`config.mk`:
```
export PLATFORM = asap7
export DESIGN_NAME = mem_stage_ctrl_flat
export DESIGN_NICKNAME = d
export VERILOG_FILES = /design/src/rtl/mem_ctrl_pkg.sv /design/src/rtl/mem_stage_ctrl_if.sv /design/src/rtl/mem_stage_ctrl_wait_timer.sv /design/src/rtl/mem_stage_ctrl.sv /design/src/flat_wrapper.sv
export SDC_FILE = /design/constraint.sdc
export NUM_CORES = 1
export LEC_CHECK = 0
export ABC_AREA = 0
export CAP_MARGIN = 20
export CORE_ASPECT_RATIO = 0.7
export CORE_MARGIN = 1.2
export CORE_UTILIZATION = 38
export CORNER = TC
export DETAILED_ROUTE_END_ITERATION = 8
export DONT_BUFFER_PORTS = 1
export GPL_TIMING_DRIVEN = 0
export SLEW_MARGIN = 10
export SYNTH_ARGS = -nofsm -noshare
export SYNTH_HDL_FRONTEND = slang
export SYNTH_HIERARCHICAL = 1
export SYNTH_MINIMUM_KEEP_SIZE = 0
export SYNTH_SLANG_ARGS = --single-unit
```
`constraint.sdc`:
```
# times in ps, capacitances in fF
create_clock -name clock -period 310 [get_ports clock]
set_input_delay 31 -clock clock [delete_from_list [all_inputs] [get_ports clock]]
set_output_delay 31 -clock clock [all_outputs]
set_load 5 [all_outputs]
```
`src/rtl/mem_ctrl_pkg.sv`:
```
// Shared types and constants for the MEM-stage load/store sequencer.
package mem_ctrl_pkg;

    typedef enum logic [1:0] {
        ST_IDLE = 2'd0,
        ST_WAIT = 2'd1,
        ST_DONE = 2'd2
    } mem_state_t;

    localparam logic [31:0] LOAD_ERR_VALUE  = 32'h0000_0000;
    localparam int          DEFAULT_TIMEOUT = 255;

endpackage

```
`src/rtl/mem_stage_ctrl_if.sv`:
```
// Request/acknowledge bus between the MEM-stage sequencer and data memory.
interface mem_stage_ctrl_if;

    logic        mem_req;
    logic        mem_we;
    logic [31:0] mem_addr;
    logic [31:0] mem_wdata;
    logic        mem_ack;
    logic [31:0] mem_rdata;

    modport master (
        output mem_req, mem_we, mem_addr, mem_wdata,
        input  mem_ack, mem_rdata
    );

    modport slave (
        input  mem_req, mem_we, mem_addr, mem_wdata,
        output mem_ack, mem_rdata
    );

endinterface

```
`src/rtl/mem_stage_ctrl_wait_timer.sv`:
```
// Counts unacknowledged WAIT cycles; o_expired flags the cycle that reaches LIMIT.
module wait_timer #(
    parameter int LIMIT = 255
) (
    input  logic clock,
    input  logic rst,
    input  logic i_clear,
    input  logic i_enable,
    output logic o_expired
);

    localparam int W = (LIMIT < 2) ? 1 : $clog2(LIMIT + 1);

    logic [W-1:0] r_cnt;

    always_ff @(posedge clock or posedge rst) begin
        if (rst)
            r_cnt <= '0;
        else if (i_clear)
            r_cnt <= '0;
        else if (i_enable)
            r_cnt <= r_cnt + 1'b1;
    end

    // The enabled cycle that would bring the count to LIMIT is the expiry cycle.
    assign o_expired = i_enable && (r_cnt == W'(LIMIT - 1));

endmodule

```
`src/rtl/mem_stage_ctrl.sv`:
```
// MEM-stage load/store sequencer: one request/ack transaction per EX/MEM access.
// Optional macro MEM_TIMEOUT_EN bounds WAIT to TIMEOUT_CYCLES and reports mem_err.
module mem_stage_ctrl
    import mem_ctrl_pkg::*;
#(
    parameter int TIMEOUT_CYCLES = DEFAULT_TIMEOUT
) (
    input  logic                     clock,
    input  logic                     rst,
    input  logic                     ex_mread,
    input  logic                     ex_mwrite,
    input  logic [31:0]              ex_addr,
    input  logic [31:0]              ex_wdata,
    mem_stage_ctrl_if.master         mem,
    output logic                     stall,
    output logic [31:0]              load_data,
    output logic                     load_valid,
    output logic                     mem_err
);

    mem_state_t  r_state, w_next;
    logic        w_access;
    logic        w_timeout;
    logic        r_req, r_we, r_load_valid;
    logic [31:0] r_addr, r_wdata, r_load_data;

    assign w_access = ex_mread | ex_mwrite;

    always_ff @(posedge clock or posedge rst) begin
        if (rst)
            r_state <= ST_IDLE;
        else
            r_state <= w_next;
    end

    always_comb begin
        w_next = r_state;
        stall  = 1'b0;
        case (r_state)
            ST_IDLE: begin
                stall = w_access;
                if (w_access)
                    w_next = ST_WAIT;
            end
            ST_WAIT: begin
                stall = 1'b1;
                if (mem.mem_ack || w_timeout)
                    w_next = ST_DONE;
            end
            ST_DONE: w_next = ST_IDLE;
            default: w_next = ST_IDLE;
        endcase
    end

    // A store wins over a simultaneous load, so mem_we simply follows ex_mwrite.
    always_ff @(posedge clock or posedge rst) begin
        if (rst) begin
            r_req        <= 1'b0;
            r_we         <= 1'b0;
            r_addr       <= '0;
            r_wdata      <= '0;
            r_load_data  <= '0;
            r_load_valid <= 1'b0;
        end else begin
            r_load_valid <= 1'b0;
            case (r_state)
                ST_IDLE: begin
                    if (w_access) begin
                        r_req   <= 1'b1;
                        r_we    <= ex_mwrite;
                        r_addr  <= ex_addr;
                        r_wdata <= ex_wdata;
                    end
                end
                ST_WAIT: begin
                    if (mem.mem_ack) begin
                        r_req <= 1'b0;
                        if (!r_we) begin
                            r_load_data  <= mem.mem_rdata;
                            r_load_valid <= 1'b1;
                        end
                    end else if (w_timeout) begin
                        r_req <= 1'b0;
                        if (!r_we) begin
                            r_load_data  <= LOAD_ERR_VALUE;
                            r_load_valid <= 1'b1;
                        end
                    end
                end
                default: ;
            endcase
        end
    end

`ifdef MEM_TIMEOUT_EN
    logic r_err;

    // Ack has priority: the timer only advances (and can only expire) without ack.
    wait_timer #(.LIMIT(TIMEOUT_CYCLES)) u_wait_timer (
        .clock     (clock),
        .rst       (rst),
        .i_clear   (r_state != ST_WAIT),
        .i_enable  ((r_state == ST_WAIT) && !mem.mem_ack),
        .o_expired (w_timeout)
    );

    always_ff @(posedge clock or posedge rst) begin
        if (rst)
            r_err <= 1'b0;
        else
            r_err <= w_timeout;
    end

    assign mem_err = r_err;
`else
    assign w_timeout = 1'b0;
    assign mem_err   = 1'b0;
`endif

    assign mem.mem_req   = r_req;
    assign mem.mem_we    = r_we;
    assign mem.mem_addr  = r_addr;
    assign mem.mem_wdata = r_wdata;
    assign load_data     = r_load_data;
    assign load_valid    = r_load_valid;

endmodule

```
`src/flat_wrapper.sv`:
```
// flat-port wrapper written by rule: the top's interface ports become plain ports
module mem_stage_ctrl_flat import mem_ctrl_pkg::*;
#(
    parameter int TIMEOUT_CYCLES = DEFAULT_TIMEOUT
)
  (clock, rst, ex_mread, ex_mwrite, ex_addr, ex_wdata, stall, load_data, load_valid, mem_err, mem_mem_req, mem_mem_we, mem_mem_addr, mem_mem_wdata, mem_mem_ack, mem_mem_rdata);
  mem_stage_ctrl_if mem_i ();
  input  logic clock;
  input  logic rst;
  input  logic ex_mread;
  input  logic ex_mwrite;
  input  logic [31:0] ex_addr;
  input  logic [31:0] ex_wdata;
  output logic stall;
  output logic [31:0] load_data;
  output logic load_valid;
  output logic mem_err;
  output wire logic [$bits(mem_i.mem_req)-1:0] mem_mem_req;
  output wire logic [$bits(mem_i.mem_we)-1:0] mem_mem_we;
  output wire logic [$bits(mem_i.mem_addr)-1:0] mem_mem_addr;
  output wire logic [$bits(mem_i.mem_wdata)-1:0] mem_mem_wdata;
  input wire logic [$bits(mem_i.mem_ack)-1:0] mem_mem_ack;
  input wire logic [$bits(mem_i.mem_rdata)-1:0] mem_mem_rdata;
  assign mem_mem_req = mem_i.mem_req;
  assign mem_mem_we = mem_i.mem_we;
  assign mem_mem_addr = mem_i.mem_addr;
  assign mem_mem_wdata = mem_i.mem_wdata;
  assign mem_i.mem_ack = mem_mem_ack;
  assign mem_i.mem_rdata = mem_mem_rdata;
  mem_stage_ctrl #(.TIMEOUT_CYCLES(TIMEOUT_CYCLES)) u_core (.clock(clock), .rst(rst), .ex_mread(ex_mread), .ex_mwrite(ex_mwrite), .ex_addr(ex_addr), .ex_wdata(ex_wdata), .mem(mem_i), .stall(stall), .load_data(load_data), .load_valid(load_valid), .mem_err(mem_err));
endmodule
```
Word-level counts from Yosys, hierarchy flattened
Cells that the tools add are included.

operators by class
  reduce and logical (&&, ||, !) cells = 6
  equal/unequal tests = 3
  multiplexer cells = 12
  bitwise gates (word level) = 2

operators by type and width
  cell                  number
  $mux W32              2
  $reduce_and A3 Y1     2
  $mux W1               5
  $mux W2               2
  $pmux W1 S2           2
  $pmux W2 S2           1
  $reduce_and A2 Y1     2
  $eq A2 B1 Y1 const B  1
  $logic_not A2 Y1      1
  $ne A2 B1 Y1 const B  1
  $ne A2 B2 Y1 const B  1
  $reduce_bool A2 Y1    1
  $not A1 Y1            1
  $or A1 B1 Y1          1

storage, ports and cells
  output and inout port bits = 101
  flip-flop bits (word level) = 101
  bits of input ports = 101
  logic and storage cells = 30

Depth between registers and ports, before layout
  word-level depth = 3
  gate-level depth with buffers = 6
  depth with buffers taken out = 3

Least setup slack after synthesis
No wires, ideal clock.

  path kind = register to register
  start point = reg u_core.r_state[1]
  end point = reg u_core.r_addr[0], in the netlist u_core/mem.mem_addr[0]
  setup slack = 102.1 ps
  cell stages (with the launch flop) = 7
  arrival = 199.5 ps
  buffers on the path = 3
  cell sequence = DFFASRHQNx1 -> BUFx6f -> OA211x2 -> BUFx6f -> BUFx6f -> OR2x2 -> OA21x2

on the way
  word-level cells in the longest chain between the ends = 2

RTL lines
  element                      line                  text
  start, declared              mem_stage_ctrl.sv:21  mem_state_t r_state, w_next;
  start signal, assigned       mem_stage_ctrl.sv:33  r_state <= w_next;
  $logic_not A2 Y1             mem_stage_ctrl.sv:66  case (r_state)
  $reduce_and A2 Y1 (no line)  -
  end signal, assigned         mem_stage_ctrl.sv:71  r_addr <= ex_addr;
  end, declared                mem_stage_ctrl.sv:25  logic [31:0] r_addr, r_wdata, r_load_data;

Every way passes these cells.
A chain may end at the register's enable or synchronous reset.

Worst setup path in the final report
  start point = reg u_core.r_state[1]
  end point = reg u_core.r_addr[15], in the netlist u_core/mem.mem_addr[15]

The elaborated chain is that of the path after synthesis.

==> run metrics <==
Worst Path Max Fanout 10; minimum clock period 247 ps; Setup WS post-layout 63.4 ps; final critical-path share of the clock period 0.795; Hold Fails Final Rpt 0; area delta synth->final 39.8%; Root Buffer BUFx4; postcts setup bufs 0; PwrDens around 23000 nW/µm²; gr usage total 0.0768; top-count cell post-synth INVx1; unrepaired setup endpoints after global routing false; Post-route DRC 0; Post-DP HPWL about 1100 µm; Worst EP arrival 296 ps; Antenna Nets Post-Route 0; Setup CP Type flop to flop; Synth Warn # 33; pin count of the biggest net entering global routing 44; Cell Area, Placed 73.2 µm²; post-synth cell types 19; status finished, final reports clean; routed wire length per instance between 1.5 and 2 µm; Final Core Density 0.544; initial DRC count 49; layout cell share with drive strength beyond 1 0.564; n_diodes 0; leakage 64.0 nW; final instance area 91.7 µm²; max cap viols 0; Ports 202; Port Buf Inserts 0; most frequent cells after synthesis INVx1 (103), DFFASRHQNx1 (101), OA21x2 (98); final net count 885; width of the die 18.1 µm; Via Count 5271; Worst slew margin 0.745; Core Rows 40; routability cong. around 0.54; Clock Sink Count 101; Worst-path clk slew 28 ps; H-tree depth 3; vias in the first global route around 4500; M4 wire length about 250 µm; via-per-instance ratio 6.07; worst vdd ir between 10 and 15 mV; Core Area 169 µm²; DRT Pass-1 Iters 4; Post-synth ARST share 1.00; Design Power 2.11 mW; max-slew violation count 0; area leader, netlist DFFASRHQNx1; CTS Buffer Depth 2; ranking of synthesized cells by area DFFASRHQNx1 (58%), OA21x2 (15%), OR2x2 (8.5%); TritonCTS clock tree built; crit path launch type flop; first-pass GRT wire length 2350 µm; Worst Path Required between 300 and 400 ps; total grt overflow 0; Synth Instances 440; Inserted Clock Buffers 9; DRT Wirelength 1660 µm; Max Clk Rate 4.06 GHz; synthesized flop and latch total 101; Place WS approximately 83 ps; Seq/Total Area, Yosys 0.584; worst skew pair latency 65 ps; clk_skew 3.94 ps; Worst-Margin Slew between 80 and 90 ps; Initial Utilization 0.389; wire length on M2 584 µm; synthesized area 65.6 µm²; M3 wire length 714 µm; most common flop cell mapped by yosys DFFASRHQNx1; die footprint 242 µm²; Worst Hold Class input port to flop; Syn Area/Cell roughly 0.15 µm²; Die Height 13.4 µm; Setup violations, final 0; CP Capture Type flop; share of the synthesized area in the top cell type 0.584; CTS resizes 0; Post-CTS Hold Buffers about 130
-- worst max-delay path, stage by stage (launching register included) --
cell	delay, ps
DFFASRHQNx1	64
BUFx6f	25
AND2x2	22
OAI21x1	20
BUFx2	46
OA21x2	29
BUFx2	17
-- cells in the final DEF (no fill, tap or decap), types with 8 or more instances in the layout --
cell type and count:
TIEHIx1 101, DFFASRHQNx1 101, OR4x1 32, BUFx6f 8, OA21x2 98, INVx1 102, BUFx2 253, BUFx4 9
OR2x2 64
-- per-stage QoR --
stage / hold WS, ps / setup TNS [ps] / cells
detailed placement: 29.9 / 0 / 622
finish: 4.57 / 0 / 869
CTS: -34.4 / 0 / 767
floorplan: 41.7 / 0 / 540
global placement: 41.8 / -5636 / 620
global route: 0.458 / 0 / 869
-- logic make-up after synthesis --
logic type             count (synthesis)  share of synthesized area
and+or+nand+nor                      103                      0.145
DFF                                  101                      0.584
buffers and inverters                131                      0.109
other                                  2                    0.00133
AOI/OAI and AO/OA                    103                      0.161
-- layer usage --
layer	GRT usage	share of wire
M2	0.169	0.35
M3	0.132	0.43
M4	0.0520	0.15
M5	0.0308	0.066
M6	0	0
M7	0	0
-- final cells by class --
cell class	instances	area, µm²
Clock buffer	12	1.27
Buffer	28	2.62
Tap cell	80	2.33
Fill cell	835	76.9
Multi-Input combinational cell	206	20.1
Timing Repair Buffer	233	17.7
Tie cell	102	4.46
Clock inverter	4	0.379
Sequential cell	101	38.3
Inverter	103	4.53
-- path summary, 6_finish.rpt --
check	from	endpoint	slack, ps	cells past startpoint
min reg2reg	u_core/mem.mem_we$_DFFE_PP0P_	u_core/load_data[29]$_DFFE_PP0P_	92	2
min in group asynchronous	rst	u_core/load_data[27]$_DFFE_PP0P_	10	4
min	ex_mwrite	u_core/r_state[0]$_DFFE_PP0P_	5	2
max in group asynchronous	rst	u_core/load_data[29]$_DFFE_PP0P_	257	4
max	u_core/r_state[1]$_DFFE_PP0P_	u_core/mem.mem_addr[15]$_DFFE_PP0P_	63	6
max reg2reg	u_core/r_state[1]$_DFFE_PP0P_	u_core/mem.mem_addr[15]$_DFFE_PP0P_	63	6
-- report_power, final --
group | internal [mW] | switching, mW
clock network | 0.0796 | 0.128
logic | 0.481 | 0.690
registers | 0.673 | 0.0567
-- flip-flops by register name, indices dropped and copies added, names as in the netlist --
name	cells
u_core/mem.mem_addr	32
u_core/mem.mem_wdata	32
u_core/mem.mem_we	1
u_core/load_data	32
u_core/load_valid	1
u_core/r_state	2
u_core/mem.mem_req	1
(Power assumes the default switching activity.)
